## config.mk

```make
export PLATFORM = asap7
export DESIGN_NAME = llc_req_arbiter
export DESIGN_NICKNAME = d
export VERILOG_FILES = /design/src/rtl/llc_req_arbiter.sv
export SDC_FILE = /design/constraint.sdc
export NUM_CORES = 1
export LEC_CHECK = 0
export BUFFER_PORTS_ARGS = -buffer_cell BUFx2_ASAP7_75t_R
export CAP_MARGIN = 15
export CORE_ASPECT_RATIO = 0.6
export CORE_MARGIN = 1
export CORE_UTILIZATION = 33
export CORNER = BC
export CTS_CLUSTER_SIZE = 10
export DETAILED_ROUTE_END_ITERATION = 6
export GPL_TIMING_DRIVEN = 0
export PLACE_DENSITY_LB_ADDON = 0.08
export SETUP_SLACK_MARGIN = 2.0
export SYNTH_ARGS = -nofsm -noshare
export SYNTH_HDL_FRONTEND = slang
export SYNTH_SLANG_ARGS = --single-unit
```

## constraint.sdc

```tcl
# times in ps, capacitances in fF
create_clock -name clk -period 465 [get_ports clk]
set_clock_uncertainty 10 [all_clocks]
set_input_delay 69.75 -clock clk [delete_from_list [all_inputs] [get_ports clk]]
set_output_delay 69.75 -clock clk [all_outputs]
set_load 2 [all_outputs]
```

## src/rtl/llc_req_arbiter.sv

```systemverilog
// Round-robin arbiter sharing one LLC responder port among NREQ requesters,
// one single-flit request and its BURST-beat reply at a time.
module llc_req_arbiter #(
  parameter int DATA_W = 64,
  parameter int NREQ   = 4,
  parameter int BURST  = 4,
  parameter int TO_CYC = 255
) (
  input  logic                   clk,
  input  logic                   reset,
  input  logic [NREQ-1:0]        req_si,
  output logic [NREQ-1:0]        req_ri,
  input  logic [NREQ*DATA_W-1:0] req_di,
  output logic [NREQ-1:0]        rsp_so,
  input  logic [NREQ-1:0]        rsp_ro,
  output logic [DATA_W-1:0]      rsp_do,
  output logic                   llc_so,
  input  logic                   llc_ri,
  output logic [DATA_W-1:0]      llc_do,
  input  logic                   llc_si,
  output logic                   llc_ro,
  input  logic [DATA_W-1:0]      llc_di,
  output logic                   busy,
  output logic [2:0]             owner,
  output logic                   to_err
);

  localparam int OW = $clog2(NREQ);
  localparam int TW = 16;

  typedef enum logic [1:0] {IDLE, ISSUE, WAIT_RSP} state_t;

  state_t            state, state_nxt;
  logic [OW-1:0]     rr_ptr, owner_q, win, idx;
  logic              win_vld;
  logic [DATA_W-1:0] hold;
  logic [7:0]        beat_cnt;
  logic [TW-1:0]     to_cnt;
  logic              beat, to_fire;

  // Scan from rr_ptr upward; descending loop leaves the closest requester last.
  always_comb begin
    win     = '0;
    win_vld = 1'b0;
    idx     = '0;
    for (int k = NREQ - 1; k >= 0; k--) begin
      idx = OW'((int'(rr_ptr) + k) % NREQ);
      if (req_si[idx]) begin
        win     = idx;
        win_vld = 1'b1;
      end
    end
  end

  always_comb begin
    state_nxt = state;
    req_ri    = '0;
    rsp_so    = '0;
    llc_so    = 1'b0;
    llc_ro    = 1'b0;
    beat      = 1'b0;
    to_fire   = 1'b0;
    case (state)
      IDLE: begin
        if (win_vld && !reset) begin
          req_ri[win] = 1'b1;
          state_nxt   = ISSUE;
        end
      end
      ISSUE: begin
        llc_so = 1'b1;
        if (llc_ri) state_nxt = WAIT_RSP;
      end
      WAIT_RSP: begin
        // Ready toward the LLC never looks at llc_si, breaking the valid/ready loop.
        llc_ro          = rsp_ro[owner_q];
        rsp_so[owner_q] = llc_si;
        beat            = llc_si & rsp_ro[owner_q];
        if (beat) begin
          if (beat_cnt == 8'd1) state_nxt = IDLE;
        end else if (TO_CYC != 0 && to_cnt == TW'(TO_CYC - 1)) begin
          to_fire   = 1'b1;
          state_nxt = IDLE;
        end
      end
      default: state_nxt = IDLE;
    endcase
  end

  always_ff @(posedge clk) begin
    if (reset) begin
      state    <= IDLE;
      rr_ptr   <= '0;
      owner_q  <= '0;
      hold     <= '0;
      beat_cnt <= '0;
      to_cnt   <= '0;
    end else begin
      state <= state_nxt;
      case (state)
        IDLE: begin
          if (win_vld) begin
            hold    <= req_di[int'(win)*DATA_W +: DATA_W];
            owner_q <= win;
            rr_ptr  <= (win == OW'(NREQ - 1)) ? '0 : win + 1'b1;
          end
        end
        ISSUE: begin
          if (llc_ri) begin
            beat_cnt <= 8'(BURST);
            to_cnt   <= '0;
          end
        end
        WAIT_RSP: begin
          if (beat) begin
            beat_cnt <= beat_cnt - 8'd1;
            to_cnt   <= '0;
          end else begin
            to_cnt <= to_cnt + 1'b1;
          end
        end
        default: ;
      endcase
    end
  end

  assign llc_do = hold;
  assign rsp_do = llc_di;
  assign busy   = (state != IDLE);
  assign owner  = 3'(owner_q);
  assign to_err = to_fire;

endmodule

```

==> impl_metrics.env, run 1 <==
export IMPL_path_cells="BUFx2 > OR4x1 > AND3x2 > AND2x4 > BUFx12f > BUFx12f > BUFx2 > AND2x2 > BUFx2"
export IMPL_min_to="state[0]"
export IMPL_grt_max_degree=17
export IMPL_drv_slew=0
export IMPL_vias=11100
export IMPL_min_from="reset"
export IMPL_r2r_setup_slack_ps=220
export IMPL_regToRegStartpoint="rr_ptr[1]"
export IMPL_crit_path_start_kind="input pin"
export IMPL_layout_common_cells="BUFx2, OA211x2, DFFHQNx1, INVx1, AO221x1"
export IMPL_synth_xor_area_frac=0.00290
export IMPL_cts_hold_buf=0
export IMPL_wl_m3_um=1580
export IMPL_ys_top_cells_by_area="DFFHQNx1, OA211x2, OA31x2"
export IMPL_synthAdderAreaFrac=0
export IMPL_grt_pass1_wl_um=5880
export IMPL_die_area_um2=415
export IMPL_synth_distinct_cells=38
export IMPL_ctsResizeCount=0
export IMPL_rows=52
export IMPL_fillerInstances=1758
export IMPL_setup_tns_ps=0
export IMPL_cts_setup_buffers=0
export IMPL_required_ps=385
export IMPL_dr_pass1_iters=4
export IMPL_hold_path_class="input pin to flop"
export IMPL_die_h_um=16.2
export IMPL_peakVddDrop_uv=2820
export IMPL_antenna_cells=0
export IMPL_drive_above_1_share=0.656
export IMPL_setup_viol=0
export IMPL_r2r_cells=7
export IMPL_rsz0062_at_grt="false"
export IMPL_yosysSeqAreaShare=0.248
export IMPL_cts_root_buf="BUFx8"
export IMPL_path_clk_slew_ps=16
export IMPL_dp_hpwl_um=3370
export IMPL_htree_levels=3
export IMPL_r2r_end="llc_do[60]"
export IMPL_cap_violations=0
export IMPL_cts_sinks=94
export IMPL_syn_to_final_growth_pct=31.9
export IMPL_detailroute_wirelength_m4_um=542
export IMPL_overflow=0
export IMPL_place_congestion=0.596
export IMPL_postSynthAreaPerCell_um2=0.129
export IMPL_cts_tree="built"
export IMPL_clk_latency_ps=45
export IMPL_worst_pin_slew_ps=72.5
export IMPL_synth_comb_area_leader="compound AO/OA/AOI/OAI gates"
export IMPL_cp_end_kind="output pin"
export IMPL_routed_wl_um=4210
export IMPL_max_stage_delay_ps=35
export IMPL_ctsLongestPathBuffers=2
export IMPL_die_w_um=25.6
export IMPL_critPathBufInv=5
export IMPL_drt_iter0_markers=411
export IMPL_final_common_cell="BUFx2"
export IMPL_final_area_um2=146
export IMPL_p_per_area_mw_per_mm2=10500
export IMPL_grtUsageTotal=0.117
export IMPL_yosys_warnings=1
export IMPL_synth_nets=1186
export IMPL_netlist_area_um2=111
export IMPL_place_area_um2=143
export IMPL_m2Wirelength_um=1720
export IMPL_relSlewSlack=0.773
export IMPL_min_path_cells=2
export IMPL_synth_top_cell_by_area="DFFHQNx1"
export IMPL_vias_per_cell=8.08
export IMPL_io_buffers=405
export IMPL_ios=475
export IMPL_fin_nets=1602
export IMPL_cts_buffers=9
export IMPL_critPathMostFrequentCell="BUFx2"
export IMPL_slowest_stage="OR4x1"
export IMPL_wire_per_inst_um=3.05
export IMPL_coreArea_um2=331
export IMPL_synth_top_area_share=0.248
export IMPL_period_minus_slack_ps=335
export IMPL_hold_viol_final=0
export IMPL_ys_ff_latch=94
export IMPL_synthCells=854
export IMPL_p_leak_nw=84.6
export IMPL_synth_simple_area_share=0.0852
export IMPL_drc_errors=0
export IMPL_cpLargestDelayFamily="simple AND/OR/NAND/NOR gates"
export IMPL_crit_arrival_ps=255
export IMPL_grt_pass1_vias=10200
export IMPL_finalCritPeriodShare=0.720
export IMPL_max_freq_mhz=2990
export IMPL_crit_type="input pin to output pin"
export IMPL_start_util=0.334
export IMPL_drt_antenna_violating_nets=0
export IMPL_synth_compound_area_frac=0.508
export IMPL_status="complete, no violations"
export IMPL_critical_path_max_fanout=10
==> how the worst max path moves through the flow <==
stage | end | start | cells past startpoint
CTS | req_ri[3] | req_si[2] | 9
finish | req_ri[3] | req_si[2] | 9
detailed placement | req_ri[1] | req_si[2] | 9
global placement | req_ri[3] | req_si[2] | 9
global route | req_ri[1] | req_si[2] | 9
floorplan | req_ri[0] | req_si[1] | 8
==> power by group <==
| part | leakage [nW] | switching, mW | internal (mW) |
|---|---|---|---|
| clock | 2.40 | 0.127 | 0.138 |
| combinational | 66.9 | 0.416 | 0.397 |
| sequential | 15.3 | 0.0256 | 0.431 |
==> per-layer routing <==
layer	up-vias	part of all wire	GRT usage
M1	4099	-	-
M2	5837	0.41	0.280
M3	871	0.37	0.181
M4	336	0.13	0.0626
M5	4	0.088	0.0603
M6	0	0.00024	0
M7	-	0	0
==> state kept, by name, summed over array words and instances, names as in the netlist <==
| register | flops |
|---|---|
| state | 2 |
| llc_do | 64 |
| owner_q | 2 |
| rr_ptr | 2 |
| beat_cnt | 8 |
| to_cnt | 16 |
==> logic make-up after synthesis <==
family	after synthesis
AOI/OAI and AO/OA	401
buffers and inverters	258
other	1
DFF	94
xor gates and xnor gates	2
and+or+nand+nor	98
==> final cells by class <==
class,instances,area [um^2],area share
clock buffer,12,2.27,0.0156
timing repair buffer,405,29.5,0.202
buffer,167,13.2,0.0908
multi-input combinational,501,65.9,0.452
sequential,94,27.4,0.188
clock inverter,4,0.423,0.00290
tie,1,0.0437,0.000300
tap,104,3.03,0.0208
inverter,91,4.02,0.0276
==> through the flow <==
stage               instances  utilization  setup WS (ps)  hold WS (ps)  power (mW)
global route             1379        0.440            123          30.8        1.59
floorplan                 854            -            165          32.7        1.05
detailed placement       1363        0.432            130          34.9        1.28
finish                   1379        0.440            130          33.3        1.53
global placement         1363        0.432            131          34.7        1.28
CTS                      1379        0.440            130          30.1        1.54
==> cells in the mapped netlist (all sizes together) <==
cell type and instances:
OA22 1, XNOR2 1, AND4 13, AO211 1, XOR2 1, AND5 2
BUF 167, AO32 45, OR2 5, OA31 66, NAND2 9, OR3 16
OAI22 1, OAI21 12, AOI211 7, TIELO 1, AND2 18, OR4 6
DFFHQN 94, AO21 14, NOR3 4, AO22 24, AO221 73, AOI21 3
INV 91, AOI221 2, NOR2 6, OA211 138, NAND3 2, OA21 14
AND3 17
Power figures use the tool's default switching activity.
==> inputs of run 2 (changes only) <==
clock period = 270 ps   (was 465 ps; I/O delays follow)
==> impl_metrics.env, run 2 (synthesized netlist as in run 1, its figures left out) <==
export IMPL_status="complete, no violations"
export IMPL_grt_util_m2=0.278
export IMPL_final_common_cell="BUFx2"
export IMPL_syn_to_final_growth_pct=32.7
export IMPL_vias_per_cell=8.12
export IMPL_peakVddDrop_uv=4860
export IMPL_ios=475
export IMPL_io_buffers=405
export IMPL_critical_path_max_fanout=19
export IMPL_dp_slack_ps=-6.00
export IMPL_path_clk_slew_ps=15
export IMPL_antenna_cells=0
export IMPL_rsz0062_at_grt="true"
export IMPL_max_stage_delay_ps=40
export IMPL_hold_viol_final=0
export IMPL_fillerInstances=1761
export IMPL_grt_max_degree=20
export IMPL_worst_pin_slew_ps=69.7
export IMPL_min_from="reset"
export IMPL_htree_levels=3
export IMPL_wire_per_inst_um=3.06
export IMPL_period_minus_slack_ps=262
export IMPL_crit_path_start_kind="flop"
export IMPL_grtUsageTotal=0.117
export IMPL_finalWorstSetupSlack_ps=8.32
export IMPL_die_area_um2=415
export IMPL_drive_above_1_share=0.662
export IMPL_cts_tree="built"
export IMPL_rows=52
export IMPL_regToRegStartpoint="rr_ptr[1]"
export IMPL_die_h_um=16.2
export IMPL_required_ps=220
export IMPL_largest_register_ffs=64
export IMPL_dr_pass1_iters=4
export IMPL_vias=11200
export IMPL_finalCritPeriodShare=0.969
export IMPL_dp_hpwl_um=3370
export IMPL_cp_end_kind="output pin"
export IMPL_fin_nets=1606
export IMPL_hold_path_class="input pin to flop"
export IMPL_path_cells="BUFx6f > AND3x4 > AND2x4 > BUFx12f > BUFx12f > AND3x1 > BUFx3"
export IMPL_ctsLongestPathBuffers=2
export IMPL_dp_cells=1363
export IMPL_cts_sinks=94
export IMPL_top_usage_layer="M2"
export IMPL_coreArea_um2=331
export IMPL_start_util=0.334
export IMPL_drt_antenna_violating_nets=0
export IMPL_p_per_area_mw_per_mm2=18200
export IMPL_grt_pass1_wl_um=5900
export IMPL_fin_cells=1383
export IMPL_crit_type="flop to output pin"
export IMPL_slowest_stage="DFFHQNx1"
export IMPL_place_area_um2=143
export IMPL_worstSetupStartpoint="state[1]"
export IMPL_cts_hold_buf=0
export IMPL_clk_latency_ps=46
export IMPL_routed_wl_um=4240
export IMPL_drt_iter0_markers=368
export IMPL_final_area_um2=147
export IMPL_final_seq_area_um2=27.4
export IMPL_multi_input_area_um2=66.1
export IMPL_place_congestion=0.596
export IMPL_relSlewSlack=0.782
export IMPL_use_m4=0.0620
export IMPL_drc_errors=0
export IMPL_critPathMostFrequentCell="BUFx12f"
export IMPL_crit_arrival_ps=211
export IMPL_cap_violations=0
export IMPL_p_leak_nw=86.1
export IMPL_setup_tns_ps=0
export IMPL_overflow=0
export IMPL_use_m3=0.185
export IMPL_layout_common_cells="BUFx2, OA211x2, DFFHQNx1, INVx1, AO221x1"
export IMPL_drv_slew=0
export IMPL_setup_viol=0
export IMPL_cts_root_buf="BUFx8"
export IMPL_cts_buffers=9
export IMPL_max_freq_mhz=3820
export IMPL_grt_pass1_vias=10200
export IMPL_die_w_um=25.6
-- run 2: power by group --
part	switching (mW)	leakage, nW	total [mW]	internal, mW
combinational	0.721	68.4	1.42	0.702
sequential	0.0453	15.3	0.789	0.743
clock	0.219	2.40	0.456	0.238
-- run 2: final timing paths --
path	depth (start not counted)	slack [ps]	to
worst min-delay path	2	3	state[0]
worst max register to register	7	26	llc_do[60]
worst max-delay path	7	8	req_ri[2]
worst min register to register	1	35	to_cnt[13]
-- run 2: layer usage --
metal  vias to the layer above  routed length [um]
M6                           0                   0
M3                         934                1610
M4                         332                 543
M5                           2                 376
M2                        5859                1710
M1                        4107                   -
M7                           -                   0
-- run 2: repair_timing --
item / 4_1_cts / 5_1_grt
gates resized for setup: 13 / 2
setup buffers: 6 / 3
pin swaps: 3 / 1
endpoints found under the setup margin: 5 / 5
-- run 2: cell type report --
type	instances	area share
multi-input combinational	501	0.450
tap	104	0.0207
sequential	94	0.187
tie	1	0.000298
clock inverter	4	0.00288
buffer	162	0.0892
clock buffer	12	0.0155
inverter	91	0.0276
timing repair buffer	414	0.207
-- run 2: worst max-delay path: cells and delay by family (launching register included) --
family	cells	cell delay [ps]
DFF	1	40
and+or+nand+nor	3	60
buffers and inverters	4	59
-- run 2: through the flow --
stage                util  hold slack, ps  power (mW)
floorplan               -            32.7        1.81
global placement    0.432            34.7        2.21
detailed placement  0.432            34.9        2.21
CTS                 0.442           0.888        2.67
global route        0.443            1.55        2.76
finish              0.443            3.40        2.67
==> inputs of run 3 (changes only) <==
PLACE_DENSITY = 0.68   (was not set)
PLACE_DENSITY_LB_ADDON = not set   (was 0.08)
SKIP_LAST_GASP = 1   (was not set)
clock period = 265 ps   (was 270 ps; I/O delays follow)
==> impl_metrics.env, run 3 (synthesized netlist as in run 1, its figures left out) <==
export IMPL_status="complete, no violations"
export IMPL_cp_end_kind="output pin"
export IMPL_dp_slack_ps=-15.7
export IMPL_period_minus_slack_ps=256
export IMPL_cts_buffers=9
export IMPL_hold_path_class="input pin to flop"
export IMPL_drt_iter0_markers=368
export IMPL_drc_errors=0
export IMPL_crit_type="flop to output pin"
export IMPL_antenna_cells=0
export IMPL_die_area_um2=415
export IMPL_drv_slew=0
export IMPL_wire_per_inst_um=3.15
export IMPL_layout_common_cells="BUFx2, OA211x2, DFFHQNx1, INVx1, AO221x1"
export IMPL_drt_antenna_violating_nets=0
export IMPL_min_to="to_cnt[3]"
export IMPL_grt_pass1_vias=10300
export IMPL_start_util=0.334
export IMPL_p_per_area_mw_per_mm2=18900
export IMPL_io_buffers=405
export IMPL_vias_per_cell=8.33
export IMPL_cts_root_buf="BUFx8"
export IMPL_whs_ps=0.872
export IMPL_grt_pass1_wl_um=6020
export IMPL_r2r_setup_slack_ps=22
export IMPL_cap_violations=0
export IMPL_peakVddDrop_uv=5050
export IMPL_critical_path_max_fanout=7
export IMPL_cts_sinks=94
export IMPL_min_path_cells=2
export IMPL_vias=11600
export IMPL_rsz0062_at_grt="true"
export IMPL_dp_hpwl_um=3530
export IMPL_dr_pass1_iters=4
export IMPL_path_clk_slew_ps=18
export IMPL_regToRegStartpoint="rr_ptr[1]"
export IMPL_drive_above_1_share=0.664
export IMPL_rows=52
export IMPL_final_common_cell="BUFx2"
export IMPL_r2r_end="llc_do[58]"
export IMPL_setup_tns_ps=0
export IMPL_worst_pin_slew_ps=68.0
export IMPL_r2r_cells=8
export IMPL_grtUsageTotal=0.120
export IMPL_setup_viol=0
export IMPL_hold_viol_final=0
export IMPL_routed_wl_um=4390
export IMPL_post_route_util=0.448
export IMPL_largest_register_ffs=64
export IMPL_ios=475
export IMPL_clk_latency_ps=45
export IMPL_total_power_mw=2.81
export IMPL_htree_levels=3
export IMPL_crit_path_start_kind="flop"
export IMPL_crit_arrival_ps=206
export IMPL_fin_nets=1617
export IMPL_relSlewSlack=0.787
export IMPL_cts_tree="built"
export IMPL_finalWorstSetupSlack_ps=9.15
export IMPL_cts_hold_buf=0
export IMPL_p_leak_nw=87.6
export IMPL_ctsLongestPathBuffers=2
export IMPL_finalCritPeriodShare=0.965
export IMPL_die_w_um=25.6
export IMPL_coreArea_um2=331
export IMPL_grt_max_degree=20
export IMPL_place_congestion=0.618
export IMPL_die_h_um=16.2
export IMPL_syn_to_final_growth_pct=34.3
export IMPL_min_from="reset"
export IMPL_required_ps=215
export IMPL_max_freq_mhz=3910
export IMPL_overflow=0
export IMPL_fillerInstances=1670
run 3: changes by cell type in the layout (fill, tap and decap cells not counted):
cell and change:
AND2x2 -1, AND2x4 +1, BUFx12 -2, BUFx24 +2
BUFx3 +13, BUFx6f -1, CKINVDCx5p33 +2, INVx1 +1
INVx2 -1, INVx3 +1, INVx5 -3, INVx6 -1
run 3: critical path: stages (launching register included):
cell and delay [ps]:
DFFHQNx1 35, BUFx3 19, AND2x4 17, AO21x1 18
AO221x1 22, BUFx3 15, BUFx6f 12, NOR2x1 7
BUFx3 14
run 3: power breakdown:
part           switching [mW]  internal [mW]
sequential             0.0458          0.757
combinational           0.754          0.733
clock                   0.225          0.293
total                    1.03           1.78
run 3: per-stage QoR:
| stage | area, um^2 | std cells |
|---|---|---|
| 6_report | 149 | 1394 |
| 5_1_grt | 149 | 1394 |
| 4_1_cts | 147 | 1381 |
| 3_5_place_dp | 143 | 1363 |
| 3_3_place_gp | 143 | 1363 |
| 2_1_floorplan | 111 | 854 |
run 3: worst max-delay path by stage:
stage,slack [ps],startpoint,endpoint,cells after the start
detailed placement,-16,req_si[1],req_ri[0],9
CTS,0.6,rr_ptr[0],req_ri[2],6
global route,1,owner_q[0],to_err,8
floorplan,25,req_si[1],req_ri[0],8
finish,9,owner_q[0],to_err,8
global placement,-15,req_si[1],req_ri[0],9
run 3: area by class of cell:
| class | instances | area (um^2) | area share |
|---|---|---|---|
| Timing Repair Buffer | 425 | 31.3 | 0.211 |
| Multi-Input combinational cell | 501 | 66.1 | 0.445 |
| Tap cell | 104 | 3.03 | 0.0204 |
| Tie cell | 1 | 0.0437 | 0.000294 |
| Sequential cell | 94 | 27.4 | 0.185 |
| Buffer | 162 | 13.1 | 0.0882 |
| Clock inverter | 3 | 0.714 | 0.00481 |
| Clock buffer | 13 | 2.76 | 0.0186 |
| Inverter | 91 | 4.04 | 0.0272 |
run 3: timing repair:
action / in CTS / in global routing
setup endpoints to repair: 5 / 5
pin swaps: 3 / 3
setup buffers: 7 / 13
resized for setup: 12 / 4
run 3: routing by layer:
| metal | vias up | global-route usage | wire length [um] |
|---|---|---|---|
| M7 | - | 0 | 0 |
| M6 | 0 | 0 | 0 |
| M5 | 0 | 0.0628 | 403 |
| M4 | 359 | 0.0565 | 659 |
| M3 | 1189 | 0.199 | 1720 |
| M2 | 5933 | 0.279 | 1610 |
| M1 | 4129 | - | - |
